## src/rtl/prediction_controller_pkg.sv

```systemverilog
// ============================================================================
// Module      : prediction_controller_pkg
// Description : Shared mode encodings, chooser thresholds and reset values.
// Revision    : 1.0 - initial release
// ============================================================================
`default_nettype none

package prediction_controller_pkg;

    typedef enum logic [1:0] {
        MODE_WARMUP   = 2'd0,
        MODE_NORMAL   = 2'd1,
        MODE_FALLBACK = 2'd2
    } mode_e;

    localparam logic [1:0] c_choose_dp_thresh = 2'd2;
    localparam logic [2:0] c_dp_miss_limit    = 3'd4;
    localparam logic [1:0] c_table_reset_val  = 2'd1;

    function automatic int res_width(input int a, input int b);
        return $clog2((a > b) ? a : b) + 1;
    endfunction

endpackage

`default_nettype wire

```

## src/rtl/sat_counter2.sv

```systemverilog
// ============================================================================
// Module      : sat_counter2
// Description : 2-bit saturating up/down counter with hold.
// Revision    : 1.0 - initial release
// ============================================================================
`default_nettype none

module sat_counter2 #(
    parameter logic [1:0] RESET_VAL = 2'd1
) (
    input  logic       clk,
    input  logic       rst_n,
    input  logic       i_inc,
    input  logic       i_dec,
    output logic [1:0] o_cnt
);

    logic [1:0] r_cnt;

    always_ff @(posedge clk or negedge rst_n) begin
        if (!rst_n) begin
            r_cnt <= RESET_VAL;
        end else if (i_inc && (r_cnt != 2'd3)) begin
            r_cnt <= r_cnt + 2'd1;
        end else if (i_dec && (r_cnt != 2'd0)) begin
            r_cnt <= r_cnt - 2'd1;
        end
    end

    assign o_cnt = r_cnt;

endmodule

`default_nettype wire

```

## src/rtl/prediction_controller.sv

```systemverilog
// ============================================================================
// Module      : prediction_controller
// Description : Tournament chooser between static and dynamic predictors with
//               warm-up and fallback modes, tracking branches IF -> ID -> EX.
// Revision    : 1.0 - initial release
// ============================================================================
`default_nettype none

module prediction_controller
    import prediction_controller_pkg::*;
#(
    parameter int IDX_W      = 4,
    parameter int WARMUP_N   = 8,
    parameter int FALLBACK_N = 16
) (
    input  logic             clk,
    input  logic             rst_n,
    input  logic             PL_stall_ex,
    input  logic             PL_flush,
    input  logic             branch_if,
    input  logic [IDX_W-1:0] pc_idx,
    input  logic             SP_prediction_result,
    input  logic             DP_prediction_result,
    input  logic             branch_ex,
    input  logic             actual_taken_ex,
    output logic             final_prediction,
    output logic             prediction_result_id,
    output logic             prediction_result_ex,
    output logic             mispredict_ex,
    output logic [1:0]       mode
);

    localparam int                 c_entries    = 1 << IDX_W;
    localparam int                 c_res_w      = res_width(WARMUP_N, FALLBACK_N);
    localparam logic [c_res_w-1:0] c_warmup_n   = c_res_w'(WARMUP_N);
    localparam logic [c_res_w-1:0] c_fallback_n = c_res_w'(FALLBACK_N);

    mode_e              r_mode;
    mode_e              w_mode_dec;
    logic [c_res_w-1:0] r_res;
    logic [c_res_w-1:0] w_res_inc;
    logic [2:0]         r_miss;
    logic [2:0]         w_miss_next;

    logic               r_id_valid, r_id_pred, r_id_sp, r_id_dp, r_id_used_dp;
    logic [IDX_W-1:0]   r_id_idx;
    logic               r_ex_valid, r_ex_pred, r_ex_sp, r_ex_dp, r_ex_used_dp;
    logic [IDX_W-1:0]   r_ex_idx;

    logic [1:0]         w_tbl [c_entries];
    logic [c_entries-1:0] w_inc;
    logic [c_entries-1:0] w_dec;
    logic               w_use_dp;
    logic               w_update;
    logic               w_train;

    // The unused encoding behaves exactly like WARMUP.
    always_comb begin
        case (r_mode)
            MODE_NORMAL:   w_mode_dec = MODE_NORMAL;
            MODE_FALLBACK: w_mode_dec = MODE_FALLBACK;
            default:       w_mode_dec = MODE_WARMUP;
        endcase
    end

    // Lookup reads the registered counters, so a same-cycle update is not visible.
    assign w_use_dp         = (w_mode_dec == MODE_NORMAL) && (w_tbl[pc_idx] >= c_choose_dp_thresh);
    assign final_prediction = branch_if & (w_use_dp ? DP_prediction_result : SP_prediction_result);

    assign w_update      = branch_ex & r_ex_valid & ~PL_stall_ex;
    assign w_train       = w_update & (r_ex_sp != r_ex_dp);
    assign mispredict_ex = branch_ex & r_ex_valid & (r_ex_pred != actual_taken_ex);

    generate
        for (genvar gi = 0; gi < c_entries; gi++) begin : g_table
            assign w_inc[gi] = w_train && (r_ex_idx == IDX_W'(gi)) && (r_ex_dp == actual_taken_ex);
            assign w_dec[gi] = w_train && (r_ex_idx == IDX_W'(gi)) && (r_ex_sp == actual_taken_ex);

            sat_counter2 #(
                .RESET_VAL (c_table_reset_val)
            ) u_cnt (
                .clk   (clk),
                .rst_n (rst_n),
                .i_inc (w_inc[gi]),
                .i_dec (w_dec[gi]),
                .o_cnt (w_tbl[gi])
            );
        end
    endgenerate

    always_ff @(posedge clk or negedge rst_n) begin
        if (!rst_n) begin
            r_id_valid   <= 1'b0;
            r_id_pred    <= 1'b0;
            r_id_sp      <= 1'b0;
            r_id_dp      <= 1'b0;
            r_id_used_dp <= 1'b0;
            r_id_idx     <= '0;
            r_ex_valid   <= 1'b0;
            r_ex_pred    <= 1'b0;
            r_ex_sp      <= 1'b0;
            r_ex_dp      <= 1'b0;
            r_ex_used_dp <= 1'b0;
            r_ex_idx     <= '0;
        end else if (!PL_stall_ex) begin
            r_id_valid   <= branch_if & ~PL_flush;
            r_id_pred    <= final_prediction;
            r_id_sp      <= SP_prediction_result;
            r_id_dp      <= DP_prediction_result;
            r_id_used_dp <= branch_if & w_use_dp;
            r_id_idx     <= pc_idx;
            r_ex_valid   <= r_id_valid;
            r_ex_pred    <= r_id_pred;
            r_ex_sp      <= r_id_sp;
            r_ex_dp      <= r_id_dp;
            r_ex_used_dp <= r_id_used_dp;
            r_ex_idx     <= r_id_idx;
        end
    end

    assign w_res_inc = r_res + c_res_w'(1);

    // Only misses on branches that were actually steered to DP build the streak.
    always_comb begin
        w_miss_next = r_miss;
        if (r_ex_dp == actual_taken_ex) begin
            w_miss_next = 3'd0;
        end else if (r_ex_used_dp && (r_miss != 3'd7)) begin
            w_miss_next = r_miss + 3'd1;
        end
    end

    always_ff @(posedge clk or negedge rst_n) begin
        if (!rst_n) begin
            r_mode <= MODE_WARMUP;
            r_res  <= '0;
            r_miss <= 3'd0;
        end else if (w_update) begin
            r_res  <= w_res_inc;
            r_miss <= w_miss_next;
            case (w_mode_dec)
                MODE_NORMAL: begin
                    if (w_miss_next >= c_dp_miss_limit) begin
                        r_mode <= MODE_FALLBACK;
                        r_miss <= 3'd0;
                        r_res  <= '0;
                    end
                end
                MODE_FALLBACK: begin
                    if (w_res_inc >= c_fallback_n) begin
                        r_mode <= MODE_NORMAL;
                        r_res  <= '0;
                    end
                end
                default: begin
                    if (w_res_inc >= c_warmup_n) begin
                        r_mode <= MODE_NORMAL;
                        r_res  <= '0;
                    end
                end
            endcase
        end
    end

    assign prediction_result_id = r_id_pred;
    assign prediction_result_ex = r_ex_pred;
    assign mode                 = r_mode;

endmodule

`default_nettype wire

```

## config.mk

```make
export PLATFORM = asap7
export DESIGN_NAME = prediction_controller
export DESIGN_NICKNAME = d
export VERILOG_FILES = /design/src/rtl/prediction_controller_pkg.sv /design/src/rtl/sat_counter2.sv /design/src/rtl/prediction_controller.sv
export SDC_FILE = /design/constraint.sdc
export NUM_CORES = 1
export LEC_CHECK = 0
export ABC_AREA = 0
export ABC_CLOCK_PERIOD_IN_PS = 270
export BUFFER_PORTS_ARGS = -buffer_cell BUFx2_ASAP7_75t_R
export CAP_MARGIN = 20
export CELL_PAD_IN_SITES_DETAIL_PLACEMENT = 0
export CELL_PAD_IN_SITES_GLOBAL_PLACEMENT = 1
export CORE_MARGIN = 0.5
export CORE_UTILIZATION = 45
export CORNER = BC
export CTS_CLUSTER_SIZE = 40
export DETAILED_ROUTE_END_ITERATION = 16
export HOLD_SLACK_MARGIN = 6.0
export PLACE_DENSITY = 0.79
export SYNTH_ARGS = -nofsm -noshare
export SYNTH_HDL_FRONTEND = slang
export SYNTH_SLANG_ARGS = --single-unit
```

## constraint.sdc

```tcl
# times in ps, capacitances in fF
create_clock -name clk -period 270 [get_ports clk]
set_clock_uncertainty 5 [all_clocks]
set_input_delay 13.5 -clock clk [delete_from_list [all_inputs] [get_ports clk]]
set_output_delay 13.5 -clock clk [all_outputs]
set_load 2 [all_outputs]
```

### Word level (Yosys, flattened, before mapping)

Index checks and enable logic that the tools add are counted.

| word-level totals | value |
|---|---|
| flip-flop bits (word level) | 60 |
| output and inout bits | 6 |
| word-level logic and storage cells | 288 |

| operators by class | value |
|---|---|
| add/subtract/negate cells | 34 |
| $lt $le $gt $ge | 5 |
| eq/ne operators | 42 |
| mux-type cells | 49 |
| bitwise gates (word level) | 10 |
| reductions and logical operators | 117 |

Operators by type and width:

| cell | number |
|---|---|
| $logic_and A1 B1 Y1 | 82 |
| $mux W2 | 37 |
| $reduce_bool A2 Y1 | 32 |
| $ne A2 B2 Y1 const B | 17 |
| $add A2 B1 Y2 const B | 16 |
| $eq A4 B4 Y1 const B | 8 |
| $sub A2 B1 Y2 const B | 16 |
| $eq A4 B3 Y1 const B | 4 |
| $mux W5 | 3 |
| $mux W3 | 4 |
| $ge A5 B5 Y1 const B | 2 |
| $pmux W5 S2 | 1 |
| $bmux W2 S4 | 1 |
| $eq A4 B2 Y1 const B | 2 |
| $pmux W2 S2 | 2 |
| $and A1 B1 Y1 | 7 |
| $add A5 B1 Y5 const B | 1 |
| $ge A5 B4 Y1 const B | 1 |
| $not A4 Y5 | 1 |
| $eq A2 B1 Y1 const B | 2 |
| $eq A2 B2 Y1 const B | 2 |
| $eq A4 B1 Y1 const B | 1 |
| $logic_not A4 Y1 | 1 |
| $reduce_and A4 Y1 | 1 |
| other kinds (10) | 13 |

### Longest topological paths before layout

Gate-level depths: netlist of run 1.

| logic depth | value |
|---|---|
| word-level depth | 8 |
| depth in mapped cells | 7 |

### Modules after synthesis

From an unflattened synthesis of run 1, not the netlist that was laid out.

| second synthesis, totals | value |
|---|---|
| cell total of the unflattened synthesis | 415 |
| area total of the unflattened synthesis | 53.202 um^2 |

By module, submodules not included:

| module | times used | cells an instance | area an instance (um^2) |
|---|---|---|---|
| prediction_controller | 1 | 223 | 28.241 |
| sat_counter2 | 16 | 12 | 1.560 |

### Worst setup path after synthesis of run 1

Ideal clock, no wire load.

| timing | value |
|---|---|
| path kind | register to register |
| start | register r_ex_sp |
| end | register g_table[4].u_cnt.r_cnt[0] |
| library setup time | 14.7 ps |
| arrival | 206.2 ps |
| data required time | 250.3 ps |
| setup slack | 44.2 ps |
| stages on the path, launching flop included | 8 |
| path buffers | 1 |
| period minus slack after synthesis | 225.8 ps |
| cells stage by stage | DFFASRHQNx1 > XNOR2x1 > OR5x2 > NOR2x2 > BUFx6f > AND3x4 > AO21x1 > OA21x2 |

| on the way | value |
|---|---|
| word-level cells in the longest chain between the ends | 6 |
| elaborated cells between the ends (all ways) | 10 |
| those cells by class | 2 x eq/ne; 1 x mux; 1 x bitwise; 6 x reduce/logical |

Ends and longest elaborated chain:

| element | RTL line | source |
|---|---|---|
| start: declaration | prediction_controller.sv:47 | `logic r_ex_valid, r_ex_pred, r_ex_sp, r_ex_dp, r_ex_used_dp;` |
| start signal: assignment | prediction_controller.sv:114 | `r_ex_sp <= r_id_sp;` |
| $ne A1 B1 Y1 | prediction_controller.sv:71 | `assign w_train = w_update & (r_ex_sp != r_ex_dp);` |
| $and A1 B1 Y1 | prediction_controller.sv:71 |  |
| $logic_and A1 B1 Y1 | prediction_controller.sv:76, prediction_controller.sv:77 |  |
| $logic_and A1 B1 Y1, on equally long branches | prediction_controller.sv:76, prediction_controller.sv:77 |  |
| $logic_and A1 B1 Y1, on equally long branches | sat_counter2.sv:23, sat_counter2.sv:25 |  |
| $mux W2 / $reduce_bool A2 Y1 (equally long branches) | - |  |
| end signal: assignment | sat_counter2.sv:24 | `r_cnt <= r_cnt + 2'd1;` |
| end signal: assignment | sat_counter2.sv:26 | `r_cnt <= r_cnt - 2'd1;` |
| end: declaration | sat_counter2.sv:18 | `logic [1:0] r_cnt;` |

Several ways; a longest one is shown, not always the timed one.
A chain may end at the register's enable or synchronous reset.

### Worst setup path in the final report of run 1

| timing | value |
|---|---|
| start | register g_table[3].u_cnt.r_cnt[1] |
| end | output final_prediction |

| on the way | value |
|---|---|
| word-level cells in the longest chain between the ends | 7 |

Ends and longest elaborated chain:

| element | RTL line | source |
|---|---|---|
| start: declaration | sat_counter2.sv:18 |  |
| start signal: assignment | sat_counter2.sv:24 |  |
| start signal: assignment | sat_counter2.sv:26 |  |
| $bmux W2 S4 | prediction_controller.sv:67 | `assign w_use_dp = (w_mode_dec == MODE_NORMAL) && (w_tbl[pc_idx] >= c_choose_dp_thresh);` |
| $mux W2 (implied by the code) (2 in a row) | prediction_controller.sv:67 |  |
| $ge A2 B2 Y1 | prediction_controller.sv:67 |  |
| $logic_and A1 B1 Y1 | prediction_controller.sv:67 |  |
| $mux W1 | prediction_controller.sv:68 | `assign final_prediction = branch_if & (w_use_dp ? DP_prediction_result : SP_prediction_result);` |
| $and A1 B1 Y1 | prediction_controller.sv:68 |  |
| end: declaration | prediction_controller.sv:26 | `output logic final_prediction,` |

No other way between the ends. The select of a mux whose other input is x is not followed.

==> results.py, run 1 <==
metrics = {
    "clock_network": {
        "clk_path_buf_depth": 2,
        "cts_tree": "done",
        "numCtsBuffers": 9,
        "cts_root_buffer": "BUFx4",
        "clkTransAtPathRegs_ps": 15,
        "clk_latency_ps": 46,
        "cts_max_level": 3,
        "clock_sinks": 60,
    },
    "global_routing": {
        "grt-ovfl-total": 0,
        "grt_pass1_vias": 3533,
        "use_m4_pct": 1.93,
        "grt_first_pass_wirelength_um": 1690,
        "grt_max_degree": 29,
        "grtUsagem2_pct": 22.2,
        "gr-usage-m3_pct": 18.1,
        "track_usage_pct": 9.09,
        "grt.busiest_layer": "M2",
    },
    "hold_path": {
        "hold-path-cell-count": 5,
        "hold_class": "input pin to register",
        "min-delay-start": "PL_stall_ex",
        "hold_end": "r_ex_sp",
    },
    "timing": {
        "rsz0062_at_grt": "false",
        "slew_viol_final": 0,
        "period_minus_slack_ps": 251,
        "fin_crit_sh_pct": 92.8,
        "tns_ps": 0,
        "relSlewSlack_pct": 71.5,
        "fmax_mhz": 3990,
        "fin_hold_ws_ps": 8.37,
        "setup_viol": 0,
        "finalHoldViolations": 0,
        "worstMarginPinSlew_ps": 91.2,
    },
    "setup_path": {
        "path_cells": "AND2x2 > AOI21x1 > OA222x2 > AO22x1 > AO21x1 > AND2x2 > BUFx2",
        "worstSetupEndpointType": "primary output",
        "rr_endpoint": "g_table[8].u_cnt.o_cnt[0]",
        "reg2reg_slack_ps": 30,
        "r2r-start": "r_ex_sp",
        "r2r_cells": 6,
        "crit_path_max_incr_delay_ps": 56,
        "critical_path_arrival_ps": 232,
        "cp-start-kind": "register",
        "cp_common_cell": "AND2x2",
        "crit_type": "register to primary output",
        "cp_slowest_cell": "DFFASRHQNx1",
        "cp_top_family": "compound AO/OA/AOI/OAI gates",
        "worstPathMaxFanout": 5,
        "crit_buf_inv": 1,
        "required_ps": 252,
    },
    "drt": {
        "drt_pass1_iterations": 3,
        "drt-initial-drc-count": 73,
        "num_vias": 3978,
        "via_per_inst": 6.71,
        "drt_wl_total_um": 1040,
        "avgRoutedWirePerCell_um": 1.76,
        "antenna_left": 0,
        "remaining_drc_errors": 0,
    },
    "cells_and_area": {
        "antenna_cells": 0,
        "fillers": 649,
        "drive_above_1_share_pct": 31.8,
        "synthToLayoutAreaGrowth_pct": 18.0,
        "nets": 521,
    },
    "logic_synthesis": {
        "synth-simple-area-share_pct": 20.5,
        "synth-compound-area-share_pct": 27.7,
        "ys_seq_area_share_pct": 41.8,
        "ys_warn_count": 1,
        "avgSynthCellArea_um2": 0.137,
        "ys_types": 35,
        "synth_comb_area_leader": "compound AO/OA/AOI/OAI gates",
        "synthAdderAreaFrac_pct": 0.241,
        "synth.most_common_cell": "DFFASRHQNx1",
        "async_flop_share_pct": 100,
        "ys_seq_elements": 60,
        "yosysTopAreaCell": "DFFASRHQNx1",
        "synth_top_cell_area_share_pct": 41.8,
        "synth_area_leaders": "DFFASRHQNx1 42%, AO21x1 8.2%, OA21x2 8.1%",
        "synth_cells": 397,
        "syn-cell-area_um2": 54.5,
        "yosys_most_used_dff": "DFFASRHQNx1",
        "synthTopCellsByCount": "60 x DFFASRHQNx1, 51 x AO21x1, 50 x INVx1, 43 x OA21x2, 31 x NAND2x1",
        "synth_xor_area_share_pct": 3.29,
    },
    "floorplan": {
        "initial_utilization_pct": 46.0,
        "die-area_um2": 144,
        "fp.dieH_um": 12.0,
        "die_w_um": 12.0,
        "num_io_pins": 19,
        "rows": 40,
        "core_um2": 118,
    },
    "placed_design": {
        "port_buffers": 18,
        "gp_congestion": 0.537,
        "hpwl_um": 743,
    },
    "power": {
        "peakVddDrop_v": 0.00814,
        "power.leakage_nw": 33.0,
        "power_density_mw_per_mm2": 15100,
    },
    "run_status": {
        "status": "completed",
    },
    "run": {
        "cap_violations": 0,
    },
}
[worst register-to-register path, stage delays in order (launching register included)]
cell         delay [ps]
DFFASRHQNx1          62
XOR2x1               23
AND5x2               35
AND2x2               32
AND3x1               30
AND2x2               20
AO221x1              21
[metal layers]
metal,share of wire [%],wire length (um),up-vias
M7,0,0,-
M6,0,0,0
M5,1.9,20,0
M4,5.9,61,36
M3,50,523,175
M2,42,437,2241
M1,-,-,1526
[layout by cell type, fill, tap and decap left out, types with 3 or more instances in the layout]
cell type and count:
AND2x2 24, AND3x1 24, AO21x1 51, AO221x1 7, AO22x1 4, AOI21x1 14
AOI22x1 3, BUFx12 3, BUFx2 49, BUFx3 6, BUFx4 9, DFFASRHQNx1 60
INVx1 50, NAND2x1 31, NOR2x1 9, OA21x2 43, OAI21x1 12, OR2x2 4
OR3x1 13, OR4x1 3, TIEHIx1 60, XNOR2x2 6, XOR2x2 3
[cell families (layout without fill, tap and decap cells)]
group | count (synthesis) | count (layout)
and+or+nand+nor | 119 | 119
adders and majority gates | 1 | 1
xor gates and xnor gates | 11 | 11
other | 1 | 60
DFF | 60 | 60
buffers and inverters | 64 | 121
AOI/OAI and AO/OA | 141 | 141
[stage by stage]
step / power, mW / cells / utilization [%] / setup WS, ps / area [um^2]
after global routing: 1.00 / 593 / 54.3 / 13.5 / 64.3
after detailed placement: 0.662 / 547 / 50.7 / 33.3 / 60.1
after floorplan: 0.618 / 456 / - / 44.2 / 57.1
after CTS: 0.975 / 593 / 54.3 / 20.7 / 64.3
final: 0.973 / 593 / 54.3 / 19.4 / 64.3
after global placement: 0.658 / 547 / 50.7 / 37.0 / 60.1
[flip-flops by register name (all words and copies together), names as in the netlist, 2 cells and up]
signal,flops
r_ex_idx,4
g_table.u_cnt.o_cnt,32
r_id_idx,4
mode,2
r_miss,3
r_res,5
[where the power goes]
group | switching, mW | internal, mW | total [mW]
Clock | 0.128 | 0.179 | 0.306
Sequential | 0.0591 | 0.323 | 0.382
Combinational | 0.145 | 0.140 | 0.285
Total | 0.332 | 0.642 | 0.973
[timing repair]
| action | in CTS | in global routing |
|---|---|---|
| resized for setup | 0 | 0 |
| setup buffers | 0 | 0 |
| endpoints found under the hold margin | 35 | 0 |
| hold buffers | 30 | 0 |
| endpoints found under the setup margin | 0 | 0 |
[cell type report]
| type | instances | area, um^2 | area share (%) |
|---|---|---|---|
| clock buffers | 14 | 1.87 | 2.90 |
| clock inverters | 2 | 0.146 | 0.227 |
| inverters | 50 | 2.19 | 3.40 |
| multi-input cells | 272 | 28.2 | 43.9 |
| flip-flops and latches | 60 | 22.7 | 35.4 |
| well taps | 80 | 2.33 | 3.63 |
| tie cells | 60 | 2.62 | 4.08 |
| repair buffers | 55 | 4.17 | 6.49 |
[worst max path at each step]
stage	depth (start not counted)	end	slack, ps	from
CTS	7	final_prediction	21	g_table[3].u_cnt.o_cnt[1]
global route	7	final_prediction	14	g_table[3].u_cnt.o_cnt[1]
global placement	5	g_table[5].u_cnt.o_cnt[1]	37	r_ex_dp
floorplan	7	g_table[4].u_cnt.o_cnt[0]	44	r_ex_sp
finish	7	final_prediction	19	g_table[3].u_cnt.o_cnt[1]
detailed placement	6	g_table[8].u_cnt.o_cnt[0]	33	r_ex_dp
No activity file was read; power rests on OpenSTA's default activity.
==> inputs of run 2 (changes only) <==
MAX_ROUTING_LAYER = M5   (was default)
SKIP_CTS_REPAIR_TIMING = 1   (was default)
==> run 2 against run 1 <==
- sequential power barely moved
- first-iteration DRC count rose by 14%
- sequential cell count did not move
- core utilization fell by 0.16 points
- power fell by 3.5%
- via count fell by 0.50%
- critical path type unchanged
- largest cell class unchanged
==> results.py, run 2 (synthesis results as in run 1) <==
metrics = {
    "placed_design": {
        "port_buffers": 18,
        "dp.cells": 547,
        "hpwl_um": 750,
        "gp_congestion": 0.581,
    },
    "global_routing": {
        "grt_pass1_vias": 3469,
        "grt_first_pass_wirelength_um": 1670,
        "track_usage_pct": 11.7,
        "grt-ovfl-total": 0,
        "grt_max_degree": 29,
    },
    "cells_and_area": {
        "fillers": 662,
        "final_cell_mix": "60 x DFFASRHQNx1, 60 x TIEHIx1, 51 x AO21x1, 51 x BUFx2, 50 x INVx1",
        "drive_above_1_share_pct": 31.9,
        "antenna_cells": 0,
        "synthToLayoutAreaGrowth_pct": 17.6,
        "largest_reg_flops": 32,
        "nets": 522,
        "final_cells": 594,
    },
    "setup_path": {
        "reg2reg_slack_ps": 30,
        "r2r-start": "r_ex_dp",
        "required_ps": 252,
        "cp_slowest_cell": "DFFASRHQNx1",
        "cp-start-kind": "register",
        "critical_path_arrival_ps": 231,
        "cp-startpoint": "g_table[3].u_cnt.o_cnt[1]",
        "crit_type": "register to primary output",
        "worstSetupEndpointType": "primary output",
        "rr_endpoint": "g_table[5].u_cnt.o_cnt[1]",
        "crit_path_max_incr_delay_ps": 56,
        "path_cells": "AND2x2 > AOI21x1 > OA222x2 > AO22x1 > AO21x1 > AND2x2 > BUFx2",
        "cp_common_cell": "AND2x2",
        "r2r_cells": 5,
        "worstPathMaxFanout": 5,
    },
    "floorplan": {
        "initial_utilization_pct": 46.0,
        "fp.dieH_um": 12.0,
        "core_um2": 118,
        "num_io_pins": 19,
        "rows": 40,
        "die_w_um": 12.0,
        "die-area_um2": 144,
    },
    "clock_network": {
        "clk_path_buf_depth": 2,
        "cts_tree": "done",
        "cts_max_level": 3,
        "numCtsBuffers": 9,
        "clock_sinks": 60,
        "clkTransAtPathRegs_ps": 15,
        "clk_latency_ps": 46,
        "cts_root_buffer": "BUFx4",
    },
    "timing": {
        "fin_crit_sh_pct": 92.3,
        "setup_viol": 0,
        "relSlewSlack_pct": 73.3,
        "tns_ps": 0,
        "period_minus_slack_ps": 249,
        "fmax_mhz": 4010,
        "rsz0062_at_grt": "false",
        "worstMarginPinSlew_ps": 85.5,
        "finalHoldViolations": 0,
        "slew_viol_final": 0,
    },
    "power": {
        "switching_share_pct": 35.3,
        "power_density_mw_per_mm2": 14700,
        "clkPwrFrac_pct": 28.9,
        "power.share.combinational_pct": 30.4,
        "peakVddDrop_v": 0.00765,
        "p_seq_share_pct": 40.7,
        "power.leakage_nw": 32.8,
        "internal_power_mw": 0.607,
        "switching_power_mw": 0.332,
    },
    "drt": {
        "drt_wl_total_um": 1070,
        "via_per_inst": 6.66,
        "drt_pass1_iterations": 2,
        "avgRoutedWirePerCell_um": 1.80,
        "antenna_left": 0,
        "num_vias": 3958,
        "remaining_drc_errors": 0,
        "drt-initial-drc-count": 83,
    },
    "run_status": {
        "status": "completed",
    },
    "run": {
        "cap_violations": 0,
    },
    "hold_path": {
        "hold_class": "input pin to async pin",
    },
}
## run 2: cell count changes in the layout (fill, tap and decap cells not counted)
cell    delta
BUFx2      +2
BUFx8      -1
BUFx12     -1
INVx3      +1
## run 2: routing by layer
layer | part of all wire (%) | wire length (um) | GRT usage (%) | vias up
M7 | 0 | 0 | - | -
M4 | 6.3 | 67 | 2.23 | 34
M1 | - | - | - | 1526
M3 | 49 | 520 | 16.9 | 160
M6 | 0 | 0 | - | 0
M5 | 2.1 | 23 | 2.53 | 0
M2 | 43 | 460 | 22.5 | 2238
## run 2: cell type report
cell class / instances / area [um^2] / share of cell area [%]
Clock buffer: 13 / 1.53 / 2.39
Clock inverter: 3 / 0.219 / 0.341
Inverter: 50 / 2.19 / 3.41
Multi-Input combinational cell: 272 / 28.2 / 44.0
Sequential cell: 60 / 22.7 / 35.5
Tap cell: 80 / 2.33 / 3.64
Tie cell: 60 / 2.62 / 4.10
Timing Repair Buffer: 56 / 4.24 / 6.62
## run 2: worst max-delay path by stage
| stage | endpoint | slack [ps] | depth (start not counted) |
|---|---|---|---|
| 4_1_cts | final_prediction | 21 | 7 |
| 2_1_floorplan | g_table[4].u_cnt.o_cnt[0] | 44 | 7 |
| 3_5_place_dp | g_table[5].u_cnt.o_cnt[1] | 34 | 5 |
| 5_1_grt | final_prediction | 14 | 7 |
| 3_3_place_gp | g_table[5].u_cnt.o_cnt[1] | 37 | 5 |
| 6_report | final_prediction | 21 | 7 |
## run 2: critical path, delay by kind of cell, from the launching register on
family | cells | cell delay [ps]
AO/OA/AOI/OAI | 4 | 74
flip-flops | 1 | 56
AND/OR/NAND/NOR | 2 | 39
buffers and inverters | 1 | 14
## run 2: power by group through the flow
stage          combinational [mW]  clock [mW]  sequential [mW]
2_1_floorplan               0.239           0            0.379
3_3_place_gp                0.271           0            0.387
3_5_place_dp                0.274           0            0.389
4_1_cts                     0.274       0.274            0.382
5_1_grt                     0.299       0.286            0.386
6_report                    0.286       0.271            0.382
## run 2: per-stage QoR
| stage | power (mW) | utilization [%] | setup slack [ps] | area [um^2] | hold WS (ps) |
|---|---|---|---|---|---|
| 6_report | 0.939 | 54.1 | 20.8 | 64.1 | 6.58 |
| 5_1_grt | 0.971 | 54.1 | 13.9 | 64.1 | 7.21 |
| 4_1_cts | 0.930 | 52.2 | 20.6 | 61.8 | -26.6 |
| 3_5_place_dp | 0.662 | 50.7 | 33.6 | 60.1 | 24.1 |
| 3_3_place_gp | 0.658 | 50.7 | 37.0 | 60.1 | 23.9 |
| 2_1_floorplan | 0.618 | - | 44.2 | 57.1 | -17.3 |
==> inputs of run 3 (changes only) <==
CELL_PAD_IN_SITES_DETAIL_PLACEMENT = 1   (was 0)
SKIP_CTS_REPAIR_TIMING = default   (was 1)
==> run 3 against run 2 <==
- global-route usage up 1.8 points
- final cell count decreased by 0.17%
- power is 4.0% higher
- clock-buffer cell count grew 1
- maximum frequency is 0.72% lower
- critical path type unchanged
==> results.py, run 3 (synthesis results as in run 1) <==
metrics = {
    "cells_and_area": {
        "largest_reg_flops": 32,
        "final_cell_mix": "60 x DFFASRHQNx1, 60 x TIEHIx1, 51 x AO21x1",
        "antenna_cells": 0,
        "nets": 521,
        "drive_above_1_share_pct": 31.8,
        "final_cells": 593,
        "synthToLayoutAreaGrowth_pct": 18.0,
    },
    "floorplan": {
        "die_w_um": 12.0,
        "rows": 40,
        "die-area_um2": 144,
        "num_io_pins": 19,
        "core_um2": 118,
        "initial_utilization_pct": 46.0,
        "fp.dieH_um": 12.0,
    },
    "placed_design": {
        "gp_congestion": 0.581,
        "dp.cells": 547,
        "port_buffers": 18,
        "hpwl_um": 829,
    },
    "drt": {
        "num_vias": 4061,
        "via_per_inst": 6.85,
        "drt-initial-drc-count": 96,
        "avgRoutedWirePerCell_um": 2.00,
        "remaining_drc_errors": 0,
        "antenna_left": 0,
        "drt_wl_total_um": 1190,
        "drt_pass1_iterations": 3,
    },
    "setup_path": {
        "required_ps": 252,
        "crit_type": "register to primary output",
        "cp_slowest_cell": "DFFASRHQNx1",
        "path_cells": "AND2x2 > AOI21x1 > OA222x2 > AO22x1 > AO21x1 > AND2x2 > BUFx2",
        "crit_buf_inv": 1,
        "cp-start-kind": "register",
        "worstPathMaxFanout": 5,
        "cp_common_cell": "AND2x2",
        "crit_path_max_incr_delay_ps": 56,
        "cp_top_family": "compound AO/OA/AOI/OAI gates",
        "critical_path_arrival_ps": 232,
        "worstSetupEndpointType": "primary output",
    },
    "power": {
        "peakVddDrop_v": 0.00845,
        "clkPwrFrac_pct": 31.4,
        "power_density_mw_per_mm2": 15200,
        "switching_share_pct": 34.3,
        "p_seq_share_pct": 39.2,
        "switching_power_mw": 0.335,
        "internal_power_mw": 0.642,
        "power.leakage_nw": 33.0,
        "power.share.combinational_pct": 29.5,
    },
    "global_routing": {
        "track_usage_pct": 13.4,
        "grt_first_pass_wirelength_um": 1910,
        "grt_pass1_vias": 3811,
        "grt-ovfl-total": 0,
        "grt_max_degree": 29,
    },
    "run_status": {
        "status": "completed",
    },
    "timing": {
        "slew_viol_final": 0,
        "finalHoldViolations": 0,
        "fin_crit_sh_pct": 92.9,
        "setup_viol": 0,
        "relSlewSlack_pct": 70.1,
        "tns_ps": 0,
        "fmax_mhz": 3980,
        "rsz0062_at_grt": "false",
        "fin_hold_ws_ps": 6.59,
        "period_minus_slack_ps": 251,
        "worstMarginPinSlew_ps": 95.7,
    },
    "hold_path": {
        "hold_class": "input pin to async pin",
    },
    "clock_network": {
        "clk_latency_ps": 47,
        "clock_sinks": 60,
        "clk_path_buf_depth": 2,
        "numCtsBuffers": 9,
        "cts_max_level": 3,
        "clkTransAtPathRegs_ps": 18,
        "cts_root_buffer": "BUFx4",
        "cts_tree": "done",
    },
    "run": {
        "cap_violations": 0,
    },
}
-- run 3: cell types whose count changed in the layout (fill, tap and decap cells not counted), sizes merged --
cell and change:
INV -1
-- run 3: area by class of cell --
type / instances / area (um^2)
tie: 60 / 2.62
inverter: 50 / 2.19
tap: 80 / 2.33
clock inverter: 2 / 0.146
sequential: 60 / 22.7
multi-input combinational: 272 / 28.2
clock buffer: 14 / 1.87
timing repair buffer: 55 / 4.17
fill: 850 / 54.1
-- run 3: final timing paths --
kind	depth (start not counted)	to	from	slack [ps]
worst max-delay path	7	final_prediction	g_table[3].u_cnt.o_cnt[1]	19
worst min-delay path	5	r_id_idx[1]	rst_n	7
worst max register to register	5	g_table[5].u_cnt.o_cnt[1]	r_ex_dp	28
worst min register to register	1	r_res[4]	r_res[4]	35
max in group asynchronous	5	g_table[13].u_cnt.o_cnt[0]	rst_n	186
min in group clk	5	r_ex_sp	PL_stall_ex	8
-- run 3: routing by layer --
metal / vias up / routed length [um] / GRT usage [%]
M2: 2325 / 461 / 24.6
M3: 184 / 631 / 21.3
M5: 0 / 21 / 2.50
M6: 0 / 0 / -
M7: - / 0 / -
M4: 28 / 75 / 2.07
M1: 1524 / - / -
-- run 3: power by group through the flow --
stage                     clock network [mW]  logic, mW  registers [mW]
final                                  0.306      0.288           0.382
after global routing                   0.320      0.301           0.388
after CTS                              0.309      0.287           0.383
after detailed placement                   0      0.275           0.390
after global placement                     0      0.271           0.387
after floorplan                            0      0.239           0.379
-- run 3: stage by stage --
step	setup slack [ps]	total power, mW	util, %	instance area (um^2)
floorplan	44.2	0.618	-	57.1
global placement	37.0	0.658	50.7	60.1
detailed placement	32.9	0.665	50.7	60.1
CTS	20.7	0.978	54.3	64.3
global route	12.7	1.01	54.3	64.3
finish	19.0	0.976	54.3	64.3
-- run 3: timing repair --
action	in CTS	in global routing
endpoints found under the hold margin	35	0
setup buffers	0	0
endpoints found under the setup margin	0	0
hold buffers	30	0
gates resized for setup	0	0
-- run 3: tightest hold or removal path: cells and delay by family --
| kind | cells | cell delay [ps] |
|---|---|---|
| buffers and inverters | 5 | 67 |
